The PDK used here is IHP SG13G2 with a modified .lib file: the timing, capacitance and power values were changed, while the .lef, .gds and wire RC files are unchanged. All results below are for the modified .lib, and differ from what the original PDK gives.

--- src/rtl/comparator_bist_if.sv ---
// Bus between the comparator BIST engine and its controller: sweep control,
// operand/result lines to the comparator under test, and the result registers.
interface comparator_bist_if #(
    parameter int WIDTH = 2
);
    logic               start;
    logic [WIDTH-1:0]   a_out;
    logic [WIDTH-1:0]   b_out;
    logic [2:0]         c_in;
    logic               busy;
    logic               done;
    logic               pass;
    logic [2*WIDTH:0]   err_count;
    logic               fail_valid;
    logic [WIDTH-1:0]   fail_a;
    logic [WIDTH-1:0]   fail_b;

    // Controller / environment side: requests sweeps and returns the comparator result.
    modport master (
        output start, c_in,
        input  a_out, b_out, busy, done, pass, err_count, fail_valid, fail_a, fail_b
    );

    // BIST engine side.
    modport slave (
        input  start, c_in,
        output a_out, b_out, busy, done, pass, err_count, fail_valid, fail_a, fail_b
    );
endinterface

--- src/rtl/comparator_bist.sv ---
// Exhaustive stimulus/response self-test for a magnitude comparator: sweeps every
// {a,b} pair, checks c against a golden model, records error count and first failure.
module comparator_bist #(
    parameter int WIDTH  = 2,
    parameter int SETTLE = 1
) (
    input  logic             clk,
    input  logic             rst,
    comparator_bist_if.slave bus
);
    localparam int VW = 2 * WIDTH;

    localparam logic [1:0] IDLE = 2'd0;
    localparam logic [1:0] HOLD = 2'd1;
    localparam logic [1:0] FIN  = 2'd2;

    localparam logic [3:0] SETTLE_CNT = 4'(SETTLE);

    logic [1:0]       state;
    logic [3:0]       hold_cnt;
    logic [VW-1:0]    vec;
    logic             busy;
    logic             done;
    logic             pass;
    logic [VW:0]      err_count;
    logic             fail_valid;
    logic [WIDTH-1:0] fail_a;
    logic [WIDTH-1:0] fail_b;

    logic [WIDTH-1:0] a;
    logic [WIDTH-1:0] b;
    logic [2:0]       expected;
    logic             sample;
    logic             mismatch;
    logic [VW:0]      err_next;

    // a is the major field of the sweep counter, b the minor one.
    assign a        = vec[VW-1:WIDTH];
    assign b        = vec[WIDTH-1:0];
    assign expected = {a > b, a == b, a < b};

    // The check happens on the edge that closes a vector's hold window, not in a
    // separate cycle, so the next vector goes out on that same edge.
    assign sample   = (state == HOLD) && (hold_cnt == 4'd0);
    assign mismatch = sample && (bus.c_in != expected);
    assign err_next = err_count + (VW + 1)'(mismatch);

    // NOTE: all state below uses non-blocking assignments so every register
    // updates from pre-edge values; blocking here would create ordering races.
    always_ff @(posedge clk or posedge rst) begin
        if (rst) begin
            state      <= IDLE;
            hold_cnt   <= '0;
            vec        <= '0;
            busy       <= 1'b0;
            done       <= 1'b0;
            pass       <= 1'b0;
            err_count  <= '0;
            fail_valid <= 1'b0;
            fail_a     <= '0;
            fail_b     <= '0;
        end else begin
            done <= 1'b0;
            case (state)
                IDLE: begin
                    if (bus.start) begin
                        vec        <= '0;
                        err_count  <= '0;
                        fail_valid <= 1'b0;
                        fail_a     <= '0;
                        fail_b     <= '0;
                        pass       <= 1'b0;
                        busy       <= 1'b1;
                        hold_cnt   <= SETTLE_CNT;
                        state      <= HOLD;
                    end
                end
                HOLD: begin
                    if (hold_cnt != 4'd0) begin
                        hold_cnt <= hold_cnt - 4'd1;
                    end else begin
                        err_count <= err_next;
                        if (mismatch && !fail_valid) begin
                            fail_valid <= 1'b1;
                            fail_a     <= a;
                            fail_b     <= b;
                        end
                        if (vec != '1) begin
                            vec      <= vec + VW'(1);
                            hold_cnt <= SETTLE_CNT;
                        end else begin
                            // Last vector: the operands stay on the bus until the next start.
                            state <= FIN;
                            done  <= 1'b1;
                            busy  <= 1'b0;
                            pass  <= (err_next == '0);
                        end
                    end
                end
                FIN:     state <= IDLE;
                default: state <= IDLE;
            endcase
        end
    end

    assign bus.a_out      = a;
    assign bus.b_out      = b;
    assign bus.busy       = busy;
    assign bus.done       = done;
    assign bus.pass       = pass;
    assign bus.err_count  = err_count;
    assign bus.fail_valid = fail_valid;
    assign bus.fail_a     = fail_a;
    assign bus.fail_b     = fail_b;
endmodule
--- src/flat_wrapper.sv ---
// flat-port wrapper written by rule: the top's interface ports become plain ports
module comparator_bist_flat 
#(
    parameter int WIDTH  = 2,
    parameter int SETTLE = 1
)
  (clk, rst, bus_start, bus_c_in, bus_a_out, bus_b_out, bus_busy, bus_done, bus_pass, bus_err_count, bus_fail_valid, bus_fail_a, bus_fail_b);
  comparator_bist_if #(.WIDTH(WIDTH)) bus_i ();
  input  logic clk;
  input  logic rst;
  input wire logic [$bits(bus_i.start)-1:0] bus_start;
  input wire logic [$bits(bus_i.c_in)-1:0] bus_c_in;
  output wire logic [$bits(bus_i.a_out)-1:0] bus_a_out;
  output wire logic [$bits(bus_i.b_out)-1:0] bus_b_out;
  output wire logic [$bits(bus_i.busy)-1:0] bus_busy;
  output wire logic [$bits(bus_i.done)-1:0] bus_done;
  output wire logic [$bits(bus_i.pass)-1:0] bus_pass;
  output wire logic [$bits(bus_i.err_count)-1:0] bus_err_count;
  output wire logic [$bits(bus_i.fail_valid)-1:0] bus_fail_valid;
  output wire logic [$bits(bus_i.fail_a)-1:0] bus_fail_a;
  output wire logic [$bits(bus_i.fail_b)-1:0] bus_fail_b;
  assign bus_i.start = bus_start;
  assign bus_i.c_in = bus_c_in;
  assign bus_a_out = bus_i.a_out;
  assign bus_b_out = bus_i.b_out;
  assign bus_busy = bus_i.busy;
  assign bus_done = bus_i.done;
  assign bus_pass = bus_i.pass;
  assign bus_err_count = bus_i.err_count;
  assign bus_fail_valid = bus_i.fail_valid;
  assign bus_fail_a = bus_i.fail_a;
  assign bus_fail_b = bus_i.fail_b;
  comparator_bist #(.WIDTH(WIDTH), .SETTLE(SETTLE)) u_core (.clk(clk), .rst(rst), .bus(bus_i));
endmodule
--- config.mk ---
export PLATFORM = ihp-sg13g2
export DESIGN_NAME = comparator_bist_flat
export DESIGN_NICKNAME = d
export VERILOG_FILES = /design/src/rtl/comparator_bist_if.sv /design/src/rtl/comparator_bist.sv /design/src/flat_wrapper.sv
export SDC_FILE = /design/constraint.sdc
export NUM_CORES = 1
export LEC_CHECK = 0
export ABC_AREA = 1
export CAP_MARGIN = 10
export CORE_MARGIN = 17
export CORE_UTILIZATION = 55
export DETAILED_ROUTE_END_ITERATION = 8
export DONT_BUFFER_PORTS = 1
export GPL_TIMING_DRIVEN = 0
export LIB_FILES = /design/modified/sg13g2_stdcell_typ_1p20V_25C.lib
export PLACE_DENSITY_LB_ADDON = 0.15
export RECOVER_POWER = 100
export SLEW_MARGIN = 15
export SYNTH_ARGS = -nofsm -noshare
export SYNTH_HDL_FRONTEND = slang
export SYNTH_SLANG_ARGS = --single-unit
--- constraint.sdc ---
create_clock -name clk -period 1.3 [get_ports clk]
set_clock_uncertainty 0.1 [all_clocks]
set_input_delay 0.195 -clock clk [delete_from_list [all_inputs] [get_ports clk]]
set_output_delay 0.195 -clock clk [all_outputs]
set_load 0.01 [all_outputs]
--- ihp-sg13g2_excerpts/config.mk ---
# Excerpt of ihp-sg13g2/config.mk
# A value set with ?= is a default, which the design's own settings replace.
export DONT_USE_CELLS += \
sg13g2_lgcp_1 \
sg13g2_sighold \
sg13g2_slgcp_1 \
sg13g2_dfrbp_2
export MIN_ROUTING_LAYER    ?= Metal2
export MAX_ROUTING_LAYER    ?= Metal5
--- ihp-sg13g2_excerpts/tech.lef ---
# Excerpt of ihp-sg13g2/lef/sg13g2_tech.lef
LAYER Metal2
  TYPE ROUTING ;
  DIRECTION VERTICAL ;
  PITCH 0.48 ;
  WIDTH 0.20 ;
END Metal2
LAYER Metal3
  TYPE ROUTING ;
  DIRECTION HORIZONTAL ;
  PITCH 0.42 ;
  WIDTH 0.20 ;
END Metal3
LAYER Metal4
  TYPE ROUTING ;
  DIRECTION VERTICAL ;
  PITCH 0.48 ;
  WIDTH 0.20 ;
END Metal4
LAYER Metal5
  TYPE ROUTING ;
  DIRECTION HORIZONTAL ;
  PITCH 0.42 ;
  WIDTH 0.20 ;
END Metal5
# Excerpt of ihp-sg13g2/lef/sg13g2_stdcell.lef
SITE CoreSite
  CLASS CORE ;
  SIZE 0.48 BY 3.78 ;
END CoreSite
--- ihp-sg13g2_excerpts/setRC.tcl ---
# Excerpt of ihp-sg13g2/setRC.tcl
# Resistance in kohm and capacitance in pF, per um of wire. Final timing uses extracted values instead.
set_layer_rc -layer Metal2 -resistance 2.53519E-03 -capacitance 1.69121E-04
set_layer_rc -layer Metal3 -resistance 1.54329E-03 -capacitance 1.82832E-04
set_layer_rc -layer Metal4 -resistance 6.31424E-04 -capacitance 1.66454E-04
set_layer_rc -layer Metal5 -resistance 6.84051E-04 -capacitance 8.57431E-05
set_wire_rc -signal -resistance 2.07259E-03 -capacitance 1.73072E-04
set_wire_rc -clock -resistance 2.48603E-03 -capacitance 1.44812E-04
--- ihp-sg13g2_excerpts/modified/cells.lib ---
/* Modified .lib (not the original IHP SG13G2 values) */
/* An excerpt, not the whole library; the values are the modified ones that the flow read. It holds,
   for a selection of cell families, the type with the most instances after synthesis (run 1). It
   also covers part of the worst setup path after synthesis (run 1). Some of that path's arcs have
   their delay table, with only the index points near the path's slews and loads. Of an arc's
   conditions, only those that set its delay on the path are kept. Further tables are examples, with
   their first few index points only. Other cells, attributes and tables are omitted. */
/* /design/modified/sg13g2_stdcell_typ_1p20V_25C.lib (modified) */
library (sg13g2_stdcell_typ_1p20V_25C) {
  delay_model : table_lookup;
  capacitive_load_unit (1,pf);
  leakage_power_unit : "1pW";
  time_unit : "1ns";
  voltage_unit : "1V";
  input_threshold_pct_fall : 50;
  input_threshold_pct_rise : 50;
  nom_voltage : 1.2;
  output_threshold_pct_fall : 50;
  output_threshold_pct_rise : 50;
  slew_lower_threshold_pct_fall : 20;
  slew_lower_threshold_pct_rise : 20;
  slew_upper_threshold_pct_fall : 80;
  slew_upper_threshold_pct_rise : 80;
  power_lut_template (POWER_7x7ds1) {
    variable_1 : input_transition_time;
    variable_2 : total_output_net_capacitance;
  }
  lu_table_template (TIMING_DELAY_7x7ds1) {
    variable_1 : input_net_transition;
    variable_2 : total_output_net_capacitance;
  }
  power_lut_template (passive_POWER_7x1ds1) {
    variable_1 : input_transition_time;
  }
  cell (sg13g2_a21oi_1) {
    area : 9.072;
    cell_leakage_power : 83.5682;
    pin (Y) {
      direction : "output";
      function : "!((A1*A2)+B1)";
      timing () {
        related_pin : "A1";
        timing_sense : negative_unate;
        timing_type : combinational;
        cell_rise (TIMING_DELAY_7x7ds1) {
          index_1 ("0.0186, 0.0966, 0.174");
          index_2 ("0.001, 0.0234");
          values ( \
            "0.0534776, 0.203721", \
            "0.0828185, 0.240725", \
            "0.0988797, 0.271835" \
          );
        }
      }
    }
    pin (A1) {
      direction : "input";
      capacitance : 0.00349615;
    }
    pin (A2) {
      direction : "input";
      capacitance : 0.00353741;
    }
    pin (B1) {
      direction : "input";
      capacitance : 0.00333882;
    }
  }
  cell (sg13g2_buf_1) {
    area : 7.2576;
    cell_leakage_power : 167.682;
    pin (X) {
      direction : "output";
      function : "A";
      timing () {
        related_pin : "A";
        timing_sense : positive_unate;
        timing_type : combinational;
        cell_rise (TIMING_DELAY_7x7ds1) {
          index_1 ("0.0186, 0.0966, 0.174");
          index_2 ("0.001, 0.0234, 0.039");
          values ( \
            "0.0387667, 0.0899457, 0.123935", \
            "0.06472, 0.116398, 0.150443", \
            "0.0809546, 0.133208, 0.167188" \
          );
        }
      }
    }
    pin (A) {
      direction : "input";
      capacitance : 0.00258026;
    }
  }
  cell (sg13g2_dfrbpq_1) {
    area : 48.9888;
    cell_leakage_power : 750.459;
    pin (Q) {
      direction : "output";
      function : "IQ";
      timing () {
        related_pin : "CLK";
        timing_sense : non_unate;
        timing_type : rising_edge;
        cell_fall (TIMING_DELAY_7x7ds1) {
          index_1 ("0.0186, 0.0966");
          index_2 ("0.001, 0.0234, 0.039");
          values ( \
            "0.109542, 0.148474, 0.173049", \
            "0.136245, 0.175266, 0.199938" \
          );
        }
      }
    }
    pin (CLK) {
      direction : "input";
      capacitance : 0.00315744;
      internal_power () {
        rise_power (passive_POWER_7x1ds1) {
          index_1 ("0.0186, 0.0966, 0.174");
          values ( \
            "0.00784323, 0.00756895, 0.0075877" \
          );
        }
      }
    }
    pin (D) {
      direction : "input";
      capacitance : 0.00161837;
    }
    pin (RESET_B) {
      direction : "input";
      capacitance : 0.00579879;
    }
    ff (IQ,IQN) {
      clear : "RESET_B'";
      clocked_on : "CLK";
      next_state : "D";
    }
  }
  cell (sg13g2_inv_1) {
    area : 5.4432;
    cell_leakage_power : 47.8824;
    pin (Y) {
      direction : "output";
      function : "!(A)";
      timing () {
        related_pin : "A";
        timing_sense : negative_unate;
        timing_type : combinational;
        cell_rise (TIMING_DELAY_7x7ds1) {
          index_1 ("0.0186, 0.0966, 0.174");
          index_2 ("0.001, 0.0234, 0.039");
          values ( \
            "0.0178913, 0.0738603, 0.111479", \
            "0.0346551, 0.11082, 0.149938", \
            "0.0430296, 0.140096, 0.183776" \
          );
        }
      }
      internal_power () {
        related_pin : "A";
        rise_power (POWER_7x7ds1) {
          index_1 ("0.0186, 0.0966");
          index_2 ("0.001, 0.0234");
          values ( \
            "0.000956573, 0.00123009", \
            "0.00095629, 0.00107784" \
          );
        }
      }
    }
    pin (A) {
      direction : "input";
      capacitance : 0.00301082;
    }
  }
  cell (sg13g2_mux2_2) {
    area : 19.9584;
    cell_leakage_power : 247.434;
    pin (X) {
      direction : "output";
      function : "(!S*A0)+(S*A1)";
      timing () {
        related_pin : "A0";
        timing_sense : positive_unate;
        timing_type : combinational;
        cell_rise (TIMING_DELAY_7x7ds1) {
          index_1 ("0.0186, 0.0966");
          index_2 ("0.001, 0.0468, 0.078");
          values ( \
            "0.122416, 0.228156, 0.288285", \
            "0.173657, 0.280006, 0.340035" \
          );
        }
      }
    }
    pin (A0) {
      direction : "input";
      capacitance : 0.00329878;
    }
    pin (A1) {
      direction : "input";
      capacitance : 0.00342157;
    }
    pin (S) {
      direction : "input";
      capacitance : 0.00600019;
    }
  }
  cell (sg13g2_nand2_1) {
    area : 7.2576;
    cell_leakage_power : 95.8698;
    pin (Y) {
      direction : "output";
      function : "!(A*B)";
      timing () {
        related_pin : "A";
        timing_sense : negative_unate;
        timing_type : combinational;
        cell_rise (TIMING_DELAY_7x7ds1) {
          index_1 ("0.0186, 0.0966");
          index_2 ("0.001, 0.0234");
          values ( \
            "0.01772, 0.067751", \
            "0.0340904, 0.10102" \
          );
        }
      }
      internal_power () {
        related_pin : "B";
        rise_power (POWER_7x7ds1) {
          index_1 ("0.0186, 0.0966, 0.174");
          index_2 ("0.001, 0.0234");
          values ( \
            "0.00126598, 0.00136173", \
            "0.00116697, 0.00127338", \
            "0.00124248, 0.00123336" \
          );
        }
      }
    }
    pin (A) {
      direction : "input";
      capacitance : 0.00268391;
    }
    pin (B) {
      direction : "input";
      capacitance : 0.00276965;
    }
  }
  cell (sg13g2_nor2_1) {
    area : 7.2576;
    cell_leakage_power : 60.5342;
    pin (Y) {
      direction : "output";
      function : "!(A+B)";
      timing () {
        related_pin : "A";
        timing_sense : negative_unate;
        timing_type : combinational;
        cell_rise (TIMING_DELAY_7x7ds1) {
          index_1 ("0.0186, 0.0966");
          index_2 ("0.001, 0.0234");
          values ( \
            "0.0432063, 0.178105", \
            "0.0675789, 0.210161" \
          );
        }
      }
    }
    pin (A) {
      direction : "input";
      capacitance : 0.00310149;
    }
    pin (B) {
      direction : "input";
      capacitance : 0.00297744;
    }
  }
  cell (sg13g2_nor2_2) {
    area : 10.8864;
    pin (Y) {
      direction : "output";
      function : "!(A+B)";
      timing () {
        related_pin : "B";
        timing_sense : negative_unate;
        timing_type : combinational;
        cell_rise (TIMING_DELAY_7x7ds1) {
          index_1 ("0.0186, 0.0966, 0.174");
          index_2 ("0.001, 0.0234, 0.039");
          values ( \
            "0.0319927, 0.102297, 0.149324", \
            "0.0531324, 0.137239, 0.185323", \
            "0.0640104, 0.166461, 0.218798" \
          );
        }
      }
    }
    pin (A) {
      direction : "input";
      capacitance : 0.00591939;
    }
    pin (B) {
      direction : "input";
      capacitance : 0.00571641;
    }
  }
  cell (sg13g2_o21ai_1) {
    area : 9.072;
    cell_leakage_power : 112.71;
    pin (Y) {
      direction : "output";
      function : "!((A1+A2)*B1)";
      timing () {
        related_pin : "A1";
        timing_sense : negative_unate;
        timing_type : combinational;
        cell_rise (TIMING_DELAY_7x7ds1) {
          index_1 ("0.0186, 0.0966");
          index_2 ("0.001, 0.0234");
          values ( \
            "0.0895676, 0.29966", \
            "0.127767, 0.343083" \
          );
        }
      }
    }
    pin (A1) {
      direction : "input";
      capacitance : 0.00367499;
    }
    pin (A2) {
      direction : "input";
      capacitance : 0.00364125;
    }
    pin (B1) {
      direction : "input";
      capacitance : 0.0034985;
    }
  }
  cell (sg13g2_xnor2_1) {
    area : 14.5152;
    cell_leakage_power : 229.825;
    pin (Y) {
      direction : "output";
      function : "!(A^B)";
      timing () {
        related_pin : "B";
        timing_sense : positive_unate;
        timing_type : combinational;
        when : "A";
        cell_fall (TIMING_DELAY_7x7ds1) {
          index_1 ("0.0966, 0.174");
          index_2 ("0.001, 0.0234, 0.039");
          values ( \
            "0.0935622, 0.177859, 0.235317", \
            "0.112273, 0.197611, 0.255049" \
          );
        }
      }
    }
    pin (A) {
      direction : "input";
      capacitance : 0.00550935;
    }
    pin (B) {
      direction : "input";
      capacitance : 0.00498654;
    }
  }
}
The following results are with the modified .lib, not the original.
# ---- Use of the excerpt's cells after synthesis (run 1)
# cell_type n total_area_um2
set synth_cell_usage {}
lappend synth_cell_usage {nand2_1 36 261.3}
lappend synth_cell_usage {inv_1 25 136.1}
lappend synth_cell_usage {dfrbpq_1 23 1126.7}
lappend synth_cell_usage {o21ai_1 15 136.1}
lappend synth_cell_usage {a21oi_1 4 36.3}
lappend synth_cell_usage {nor2_1 4 29.0}
lappend synth_cell_usage {nor2_2 3 32.7}
lappend synth_cell_usage {mux2_2 1 20.0}
lappend synth_cell_usage {xnor2_1 1 14.5}
lappend synth_cell_usage {buf_1 1 7.3}
lappend synth_cell_usage {{other types (6)} 38 355.6}
lappend synth_cell_usage {{all cells} 151 2155.5}

# ---- Worst setup path after synthesis (run 1), arc by arc
# OpenSTA, ideal clock, no wires.
dict set report synth_path_start {
  kind {register to register}
  launch_clk_at_ns 0.0000
}
# cell_type arc edge_in_out input_transition_ns fanout output_load_pF arc_delay_ns t_out_ns
set synth_path_arcs {}
lappend synth_path_arcs {dfrbpq_1 {CLK -> Q} {rise -> fall} 0.0000 3 0.0146 0.1267 0.1267}
lappend synth_path_arcs {nor2_2 {A -> Y} {fall -> rise} 0.0379 3 0.0085 0.0702 0.1969}
lappend synth_path_arcs {nand3_1 {A -> Y} {rise -> fall} 0.0564 4 0.0145 0.1104 0.3074}
lappend synth_path_arcs {nor2_2 {B -> Y} {fall -> rise} 0.1123 10 0.0290 0.1608 0.4681}
lappend synth_path_arcs {nand4_1 {D -> Y} {rise -> fall} 0.1489 4 0.0162 0.1920 0.6601}
lappend synth_path_arcs {xnor2_1 {B -> Y} {fall -> fall} 0.1657 2 0.0058 0.1284 0.7886}
lappend synth_path_arcs {nor2_1 {A -> Y} {fall -> rise} 0.0547 1 0.0027 0.0651 0.8537}
lappend synth_path_arcs {nand3_1 {A -> Y} {rise -> fall} 0.0470 1 0.0026 0.0496 0.9032}
lappend synth_path_arcs {nand2_1 {A -> Y} {fall -> rise} 0.0405 1 0.0016 0.0238 0.9270}
dict set report synth_path_end {
  arrival_ns 0.9270
  required_time_ns 1.1186
  slack_ns 0.1916
}

The following results are with the modified .lib, not the original.
==> results of run 1 <==
-- layout make-up --
type / instances / area [sq um]
sequential: 23 / 1130
timing repair buffer: 10 / 83.5
fill: 218 / 1440
multi-input combinational: 98 / 864
clock buffer: 5 / 45.4
clock inverter: 1 / 5.44
inverter: 29 / 169
buffer: 1 / 7.26
-- power groups by stage --
stage / Clock, mW / Combinational [mW] / Sequential, mW
after floorplan: 0 / 0.468 / 1.06
after global placement: 0 / 0.554 / 1.11
after detailed placement: 0 / 0.592 / 1.12
after CTS: 0.229 / 0.604 / 1.11
after global routing: 0.257 / 0.739 / 1.14
final: 0.217 / 0.642 / 1.11
-- worst max-delay path, stage by stage (launching register included) --
cell      delay, ps
dfrbpq_1        140
inv_2            30
nor2_2           60
buf_2           100
inv_2            40
nor2_2           90
buf_4           110
nand4_1         100
buf_2            90
inv_2            30
nand3_1         110
nand3_1          70
o21ai_1          90
-- registers in the layout, indices dropped and copies added (netlist names), 2 cells and up --
signal                cells
u_core.bus.err_count      5
u_core.bus.fail_a         2
u_core.bus.fail_b         2
u_core.state              2
u_core.vec                4
u_core.hold_cnt           4
-- per-stage QoR --
step / total power, mW / area, sq um
after global placement: 1.66 / 2160
after CTS: 1.94 / 2270
after global routing: 2.13 / 2310
after detailed placement: 1.71 / 2200
final: 1.97 / 2310
after floorplan: 1.53 / 2160
-- what timing repair did --
item                       4_1_cts  5_1_grt
pin swaps                        1        2
setup buffers                    2        2
resized for setup                1       10
setup endpoints to repair        3        8
gates cloned                     0        0
-- kinds of logic after synthesis --
group | synth area share
AND/OR/NAND/NOR | 0.284
buffers and inverters | 0.0800
XOR/XNOR | 0.00673
AO/OA/AOI/OAI | 0.0976
multiplexers | 0.00926
flip-flops | 0.523
-- layout by cell type (no fill, tap or decap), drive strengths merged --
cell / n
mux2: 1
buf: 16
nand4: 2
nand2b: 3
a21o: 3
nor2: 7
nand2: 38
xnor2: 1
dfrbpq: 23
inv: 30
o21ai: 15
a21oi: 4
nand3: 24
-- layer usage --
| layer | GRT usage | share of wire |
|---|---|---|
| Metal2 | 0.150 | 0.53 |
| Metal4 | 0 | 0.023 |
| Metal5 | 0 | 0 |
| Metal3 | 0.0950 | 0.45 |
-- how the worst max path moves through the flow --
stage	to	slack [ps]	cells past startpoint
floorplan	u_core.bus.pass	190	8
global placement	u_core.bus.pass	20	9
detailed placement	u_core.bus.pass	-50	13
CTS	u_core.bus.err_count[3]	30	14
global route	u_core.bus.err_count[3]	-50	14
finish	u_core.bus.err_count[3]	40	12
==> flow_metrics.py, run 1 <==
metrics = {
    "status": {
        "status": "finished, final reports clean",
    },
    "sta": {
        "setup_ws_ps": 41.2,
        "final-hold-violation-count": 0,
        "slew_viol_final": 0,
        "fmax_mhz": 794,
        "tightest_slew_ps": 191,
        "whs_ps": 121,
        "setup_violations": 0,
        "fin_crit_sh": 0.968,
        "tns_ps": 0,
        "slew_headroom": 0.924,
        "drv_fanout": 0,
        "fin_crit_ps": 1260,
    },
    "setup_path": {
        "cp_data_arrival_time_ps": 1220,
        "worstSetupStartpointType": "register",
        "end_kind": "register",
        "cp_data_required_time_ps": 1260,
        "rrSetupSlack_ps": 40,
        "crit_path_start": "u_core.state[0]",
        "critical_path_class": "reg -> reg",
        "r2r_start": "u_core.state[0]",
        "crit_path_max_fanout": 8,
        "reg2regPathDepth": 12,
        "crit-reg2reg-capture": "u_core.bus.err_count[3]",
    },
    "pwr": {
        "internal_power_mw": 1.19,
        "swShare": 0.396,
        "clkPwrFrac": 0.110,
        "powerDensity_nw_per_um2": 853,
        "power_leakage_nw": 107,
        "irDropWorstVdd_mv": 9.65,
        "pwr-share-comb": 0.327,
        "p_seq_frac": 0.563,
        "switching_power_mw": 0.779,
    },
    "grt": {
        "antenna_found_initial": 0,
        "grt_pass1_vias": 1002,
        "grt_pass1_wl_microns": 5980,
        "grt_start_max_net_pins": 9,
        "grt_overflow": 0,
        "grt_usage": 0.0594,
    },
    "worst_hold_path": {
        "min_to": "u_core.hold_cnt[3]",
        "hold_depth": 2,
        "worst_hold_path_type": "reg -> reg",
        "min_from": "u_core.hold_cnt[3]",
    },
    "placement": {
        "gp_congestion": 0.458,
        "dp_slack_ps": -51.1,
        "dp.cells": 157,
        "dpl.hpwl_microns": 2830,
        "io_buffers": 0,
    },
    "clock_tree": {
        "clock_latency_ps": 150,
        "cts-root-buf": "buf_2",
        "htree_levels": 2,
        "cts_made_buffers": 5,
        "clkSinkCount": 23,
        "cts_tree": "done",
        "cts_buffer_depth": 2,
        "cts_hold_buf": 0,
        "clkTransAtPathRegs_ps": 60,
    },
    "die": {
        "rows": 16,
        "start_util": 0.576,
        "ios": 23,
        "die_w_microns": 96.6,
        "taps": 0,
        "die_y_microns": 96.6,
        "die_area_sq_um": 9330,
        "core_area_sq_um": 3740,
    },
    "yosys": {
        "synth_top_area_share": 0.523,
        "ys.flop_type": "dfrbpq_1",
        "synth_common_cells": "nand2_1 (36), inv_1 (25), nand3_1 (24)",
        "syn_area_per_cell_sq_um": 14.3,
        "syn_inst": 151,
        "yosys_register_bits": 23,
        "synth_top_area_cell": "dfrbpq_1",
        "yosysMostFrequentCell": "nand2_1",
        "syn_nets": 157,
        "yosys_warnings": 1,
        "netlist_area_sq_um": 2160,
        "synthTopCellsByArea": "dfrbpq_1 (52%), nand2_1 (12%), nand3_1 (10%)",
        "ys_types": 16,
        "seq_area_frac_synth": 0.523,
    },
    "routing": {
        "wl_per_cell_microns": 22.5,
        "finalWirelength_microns": 3750,
        "antenna_left": 0,
        "metal2Wirelength_microns": 1970,
        "dr_total_vias": 997,
        "via_per_inst": 5.97,
        "wl_metal4_microns": 86,
        "drtIter0Drc": 95,
        "drt-pass1-iter-count": 4,
        "drc": 0,
        "wl_metal3_microns": 1690,
    },
    "final_layout": {
        "n_antenna_cell": 0,
        "area_growth_pct": 6.99,
        "fin_nets": 174,
        "instances_no_fill": 167,
        "fin_util": 0.616,
        "drive_gt1_frac": 0.150,
    },
    "job": {
        "drv_cap": 0,
    },
}
Note: power is estimated with default switching activity, not from simulation.
==> run 2, diff against run 1 <==
- CORE_UTILIZATION: 55 -> 50
The following results are with the modified .lib, not the original.
==> run 2 against run 1 <==
Clock power barely moved. First-iteration DRC count rose by 40%. Setup slack got worse by 1.3 ps. Highest routed layer is now Metal5. Sequential share of layout area fell by 1.5 points. Largest cell class unchanged. Sequential power barely moved. Clock-buffer cell count did not move. Cell count rose by 3.6%. Critical path depth fell by 1.
==> flow_metrics.py, run 2 (synthesized netlist as in run 1, its figures left out) <==
metrics = {
    "grt": {
        "grt_pass1_wl_microns": 6180,
        "antenna_found_initial": 0,
        "grt_pass1_vias": 1026,
        "grt_overflow": 0,
        "grt_usage": 0.0584,
        "grt_start_max_net_pins": 9,
    },
    "final_layout": {
        "top_regs": "u_core.bus.err_count (5), u_core.hold_cnt (4), u_core.vec (4)",
        "drive_gt1_frac": 0.156,
        "final_cell_mix": "nand2_1 (33), inv_1 (25), nand3_1 (24), dfrbpq_1 (18), o21ai_1 (15)",
        "largest_reg_flops": 5,
        "regMostFlops": "u_core.bus.err_count",
        "layout_commonest_cell": "nand2_1",
        "n_antenna_cell": 0,
        "postLayoutCellArea_sq_um": 2390,
        "area_growth_pct": 10.8,
        "fin_nets": 180,
    },
    "clock_tree": {
        "cts-root-buf": "buf_2",
        "clkTransAtPathRegs_ps": 60,
        "clkSinkCount": 23,
        "cts_hold_buf": 0,
        "cts_made_buffers": 5,
        "cts_buffer_depth": 2,
        "cts_tree": "done",
        "htree_levels": 2,
        "clock_latency_ps": 150,
    },
    "setup_path": {
        "path_depth": 11,
        "path_buf_inv": 4,
        "cp_data_required_time_ps": 1270,
        "reg2regPathDepth": 11,
        "crit_chain": "nor2_2 -> nand3_1 -> nor2_2 -> buf_8 -> nand4_1 -> buf_4 -> inv_4 -> nand4_1 -> buf_1 -> nand3_1 -> nand2_1",
        "cpMaxStageDelayCell": "dfrbpq_2",
        "critical_path_class": "reg -> reg",
        "worstSetupStartpointType": "register",
        "path_delay_family": "simple AND/OR/NAND/NOR gates",
        "max_stage_delay_ps": 140,
        "crit_path_max_fanout": 7,
        "cp_data_arrival_time_ps": 1230,
        "end_kind": "register",
    },
    "routing": {
        "wl_metal4_microns": 119,
        "via_per_inst": 6.12,
        "dr_total_vias": 1059,
        "wl_per_cell_microns": 22.1,
        "finalWirelength_microns": 3830,
        "drt-pass1-iter-count": 4,
        "drc": 0,
        "metal2Wirelength_microns": 2060,
        "wl_metal3_microns": 1640,
        "drtIter0Drc": 133,
        "antenna_left": 0,
    },
    "pwr": {
        "powerDensity_nw_per_um2": 851,
        "total_power_mw": 2.03,
        "power_leakage_nw": 119,
        "irDropWorstVdd_mv": 11.4,
    },
    "die": {
        "taps": 0,
        "ios": 23,
        "core_area_sq_um": 3950,
        "rows": 16,
        "die_area_sq_um": 9930,
        "die_y_microns": 99.7,
        "die_w_microns": 99.7,
        "start_util": 0.546,
    },
    "sta": {
        "tightest_slew_ps": 202,
        "rsz0062_at_grt": "true",
        "final-hold-violation-count": 0,
        "slew_headroom": 0.920,
        "fin_crit_sh": 0.969,
        "fin_crit_ps": 1260,
        "setup_violations": 0,
        "fmax_mhz": 794,
        "slew_viol_final": 0,
        "drv_fanout": 0,
        "setup_ws_ps": 39.9,
    },
    "placement": {
        "dpl.hpwl_microns": 2840,
        "gp_congestion": 0.480,
        "place_area_sq_um": 2200,
        "io_buffers": 0,
        "dp_slack_ps": -78.2,
    },
    "status": {
        "status": "finished, final reports clean",
    },
    "worst_hold_path": {
        "hold_depth": 2,
        "worst_hold_path_type": "reg -> reg",
    },
    "job": {
        "drv_cap": 0,
    },
}
[run 2: changes by cell type in the layout (fill, tap and decap cells not counted), sizes merged]
cell  previous run  this run
buf             16        22
[run 2: metal layers]
layer | vias to the layer above | GRT usage | share of wire
Metal3 | 30 | 0.0912 | 0.43
Metal4 | 3 | 0 | 0.031
Metal5 | - | 0 | 0.0031
Metal2 | 481 | 0.150 | 0.54
Metal1 | 545 | - | -
[run 2: final cells by class]
cell class | instances | area, sq um
flip-flops and latches | 23 | 1140
fillers | 218 | 1560
clock inverters | 1 | 5.44
inverters | 29 | 171
plain buffers | 1 | 7.26
clock buffers | 5 | 45.4
multi-input cells | 98 | 867
repair buffers | 16 | 156
[run 2: repair_timing]
item                                    4_1_cts  5_1_grt
endpoints found under the setup margin        4        9
pin swaps                                     1        6
resized for setup                             1       15
cloned                                        0        0
setup buffers                                 1        9
[run 2: path summary, 6_finish.rpt]
path | start | endpoint | slack [ps]
setup / recovery | u_core.hold_cnt[1] | u_core.bus.err_count[4] | 40
max in group asynchronous | rst | u_core.bus.err_count[3] | 690
setup reg to reg | u_core.hold_cnt[1] | u_core.bus.err_count[4] | 40
hold / removal | u_core.hold_cnt[3] | u_core.hold_cnt[3] | 120
hold reg to reg | u_core.hold_cnt[3] | u_core.hold_cnt[3] | 120
min in group asynchronous | rst | u_core.bus.pass | 170
[run 2: tightest hold or removal path, cell delays in order, from the launching register on]
cell and delay (ps):
dfrbpq_1 130, inv_1 40, a21oi_1 40
[run 2: metrics by stage]
step / setup TNS, ps / std cells / utilization / hold slack (ps)
CTS: 0 / 164 / 0.574 / 118
detailed placement: -172 / 157 / 0.557 / 106
global route: -115 / 173 / 0.605 / 141
global placement: 0 / 151 / 0.546 / 104
finish: 0 / 173 / 0.605 / 124
floorplan: 0 / 151 / - / 93.0
[run 2: power by group]
group | switching [mW] | internal (mW)
clock | 0.154 | 0.0612
sequential | 0.183 | 0.924
combinational | 0.465 | 0.245
==> run 3, diff against run 2 <==
- GPL_TIMING_DRIVEN: 0 -> not set
The following results are with the modified .lib, not the original.
==> run 3 against run 2 <==
Global-route usage rose by 0.13 points. Combinational power fell by 9.4%. Via count rose by 0.85%. Wire length rose by 0.50%. Largest cell class unchanged. First-iteration DRC count fell by 53%. Utilization fell by 2.6 points. Sequential share of layout area rose by 1.9 points. Register-to-register slack improved by 50 ps. Setup slack improved by 53 ps. Highest routed layer is now Metal4.
==> flow_metrics.py, run 3 (synthesized netlist as in run 1, its figures left out) <==
metrics = {
    "worst_hold_path": {
        "worst_hold_path_type": "reg -> reg",
        "min_to": "u_core.hold_cnt[3]",
        "hold_depth": 2,
        "min_from": "u_core.hold_cnt[3]",
    },
    "routing": {
        "drc": 0,
        "wl_per_cell_microns": 22.9,
        "drtIter0Drc": 62,
        "via_per_inst": 6.36,
        "antenna_left": 0,
        "drt-pass1-iter-count": 4,
        "dr_total_vias": 1068,
        "finalWirelength_microns": 3850,
    },
    "placement": {
        "dpl.hpwl_microns": 3070,
        "gp_congestion": 0.472,
        "place_area_sq_um": 2220,
        "dp_slack_ps": 46.4,
        "dp.cells": 160,
        "io_buffers": 0,
    },
    "sta": {
        "fin_crit_sh": 0.928,
        "final-hold-violation-count": 0,
        "drv_fanout": 0,
        "setup_violations": 0,
        "tightest_slew_ps": 183,
        "fmax_mhz": 829,
        "setup_ws_ps": 93.4,
        "tns_ps": 0,
        "fin_crit_ps": 1210,
        "slew_viol_final": 0,
        "slew_headroom": 0.927,
    },
    "setup_path": {
        "crit_path_max_fanout": 6,
        "worstSetupStartpointType": "register",
        "cp_data_arrival_time_ps": 1180,
        "path_buf_inv": 4,
        "max_stage_delay_ps": 180,
        "cp_data_required_time_ps": 1280,
        "end_kind": "register",
        "path_delay_family": "simple AND/OR/NAND/NOR gates",
        "reg2regPathDepth": 15,
        "r2r_start": "u_core.vec[0]",
        "cpMaxStageDelayCell": "dfrbpq_1",
        "crit_chain": "inv_1 -> nand2_1 -> nand2_1 -> inv_1 -> nand2_1 -> nand2_1 -> nand2_1 -> nand3_1 -> nand4_1 -> buf_2 -> inv_2 -> nand4_1 -> nand2_2 -> nand3_1 -> nand2_1",
        "crit_top_cell": "nand2_1",
        "critical_path_class": "reg -> reg",
        "crit-reg2reg-capture": "u_core.bus.pass",
        "rrSetupSlack_ps": 90,
    },
    "die": {
        "start_util": 0.546,
        "die_area_sq_um": 9930,
        "die_y_microns": 99.7,
        "rows": 16,
        "core_area_sq_um": 3950,
        "taps": 0,
        "ios": 23,
        "die_w_microns": 99.7,
    },
    "clock_tree": {
        "cts-root-buf": "buf_2",
        "cts_made_buffers": 5,
        "clkSinkCount": 23,
        "clock_latency_ps": 160,
        "htree_levels": 2,
        "clkTransAtPathRegs_ps": 60,
        "cts_buffer_depth": 2,
        "cts_tree": "done",
    },
    "final_layout": {
        "regMostFlops": "u_core.bus.err_count",
        "layout_commonest_cell": "nand2_1",
        "drive_gt1_frac": 0.0952,
        "instances_no_fill": 168,
        "largest_reg_flops": 5,
        "postLayoutCellArea_sq_um": 2290,
        "fin_nets": 175,
        "final_cell_mix": "nand2_1 (35), inv_1 (27), nand3_1 (24), dfrbpq_1 (21), o21ai_1 (15)",
        "area_growth_pct": 6.06,
        "n_antenna_cell": 0,
        "top_regs": "u_core.bus.err_count (5), u_core.hold_cnt (4), u_core.vec (4)",
        "fillers": 213,
    },
    "grt": {
        "grt_usage": 0.0597,
        "grt_overflow": 0,
        "grt_start_max_net_pins": 9,
        "grt_pass1_vias": 1050,
        "antenna_found_initial": 0,
        "grt_pass1_wl_microns": 6210,
    },
    "pwr": {
        "powerDensity_nw_per_um2": 851,
        "irDropWorstVdd_mv": 5.69,
        "total_power_mw": 1.94,
        "power_leakage_nw": 126,
    },
    "status": {
        "status": "finished, final reports clean",
    },
    "job": {
        "drv_cap": 0,
    },
}
## run 3: layout make-up
cell class              instances  area (sq um)  share of cell area
flip-flops and latches         23          1130               0.494
clock inverters                 1          5.44             0.00238
repair buffers                 12          88.9              0.0389
multi-input cells              98           853               0.373
clock buffers                   5          45.4              0.0198
inverters                      29           163              0.0714
## run 3: worst max path at each step
stage                                   from              end  slack (ps)  depth (start not counted)
after floorplan           u_core.hold_cnt[0]  u_core.bus.pass         190                          8
after global placement         u_core.vec[1]  u_core.bus.pass         130                         14
after detailed placement       u_core.vec[1]  u_core.bus.pass          50                         15
after CTS                      u_core.vec[1]  u_core.bus.pass          50                         14
after global routing           u_core.vec[0]  u_core.bus.pass          -4                         15
final                          u_core.vec[0]  u_core.bus.pass          90                         15
## run 3: timing repair
item,in CTS,in global routing
hold buffers,0,0
setup endpoints to repair,0,6
setup buffers,0,2
resized for setup,0,3
## run 3: metrics by stage
stage	hold slack [ps]	utilization
6_report	117	0.579
5_1_grt	127	0.579
4_1_cts	118	0.575
3_5_place_dp	105	0.563
3_3_place_gp	103	0.563
2_1_floorplan	93.0	-
## run 3: metal layers
layer,vias to the layer above,wire length [microns],GRT usage
Metal5,-,0,0
Metal4,0,299,0.00801
Metal3,53,1790,0.0992
Metal2,481,1760,0.137
Metal1,534,-,-
## run 3: where the power goes
group | internal [mW] | switching, mW | total [mW]
registers | 0.917 | 0.164 | 1.08
logic | 0.190 | 0.453 | 0.643
clock network | 0.0613 | 0.159 | 0.220
total | 1.17 | 0.776 | 1.94
## run 3: worst reg2reg max path: stages (launching register included)
cell and delay [ps]:
dfrbpq_1 180, inv_1 80, nand2_1 40, nand2_1 70, inv_1 50, nand2_1 40, nand2_1 30, nand2_1 40
nand3_1 60, nand4_1 80, buf_2 80, inv_2 40, nand4_1 120, nand2_2 50, nand3_1 60, nand2_1 30
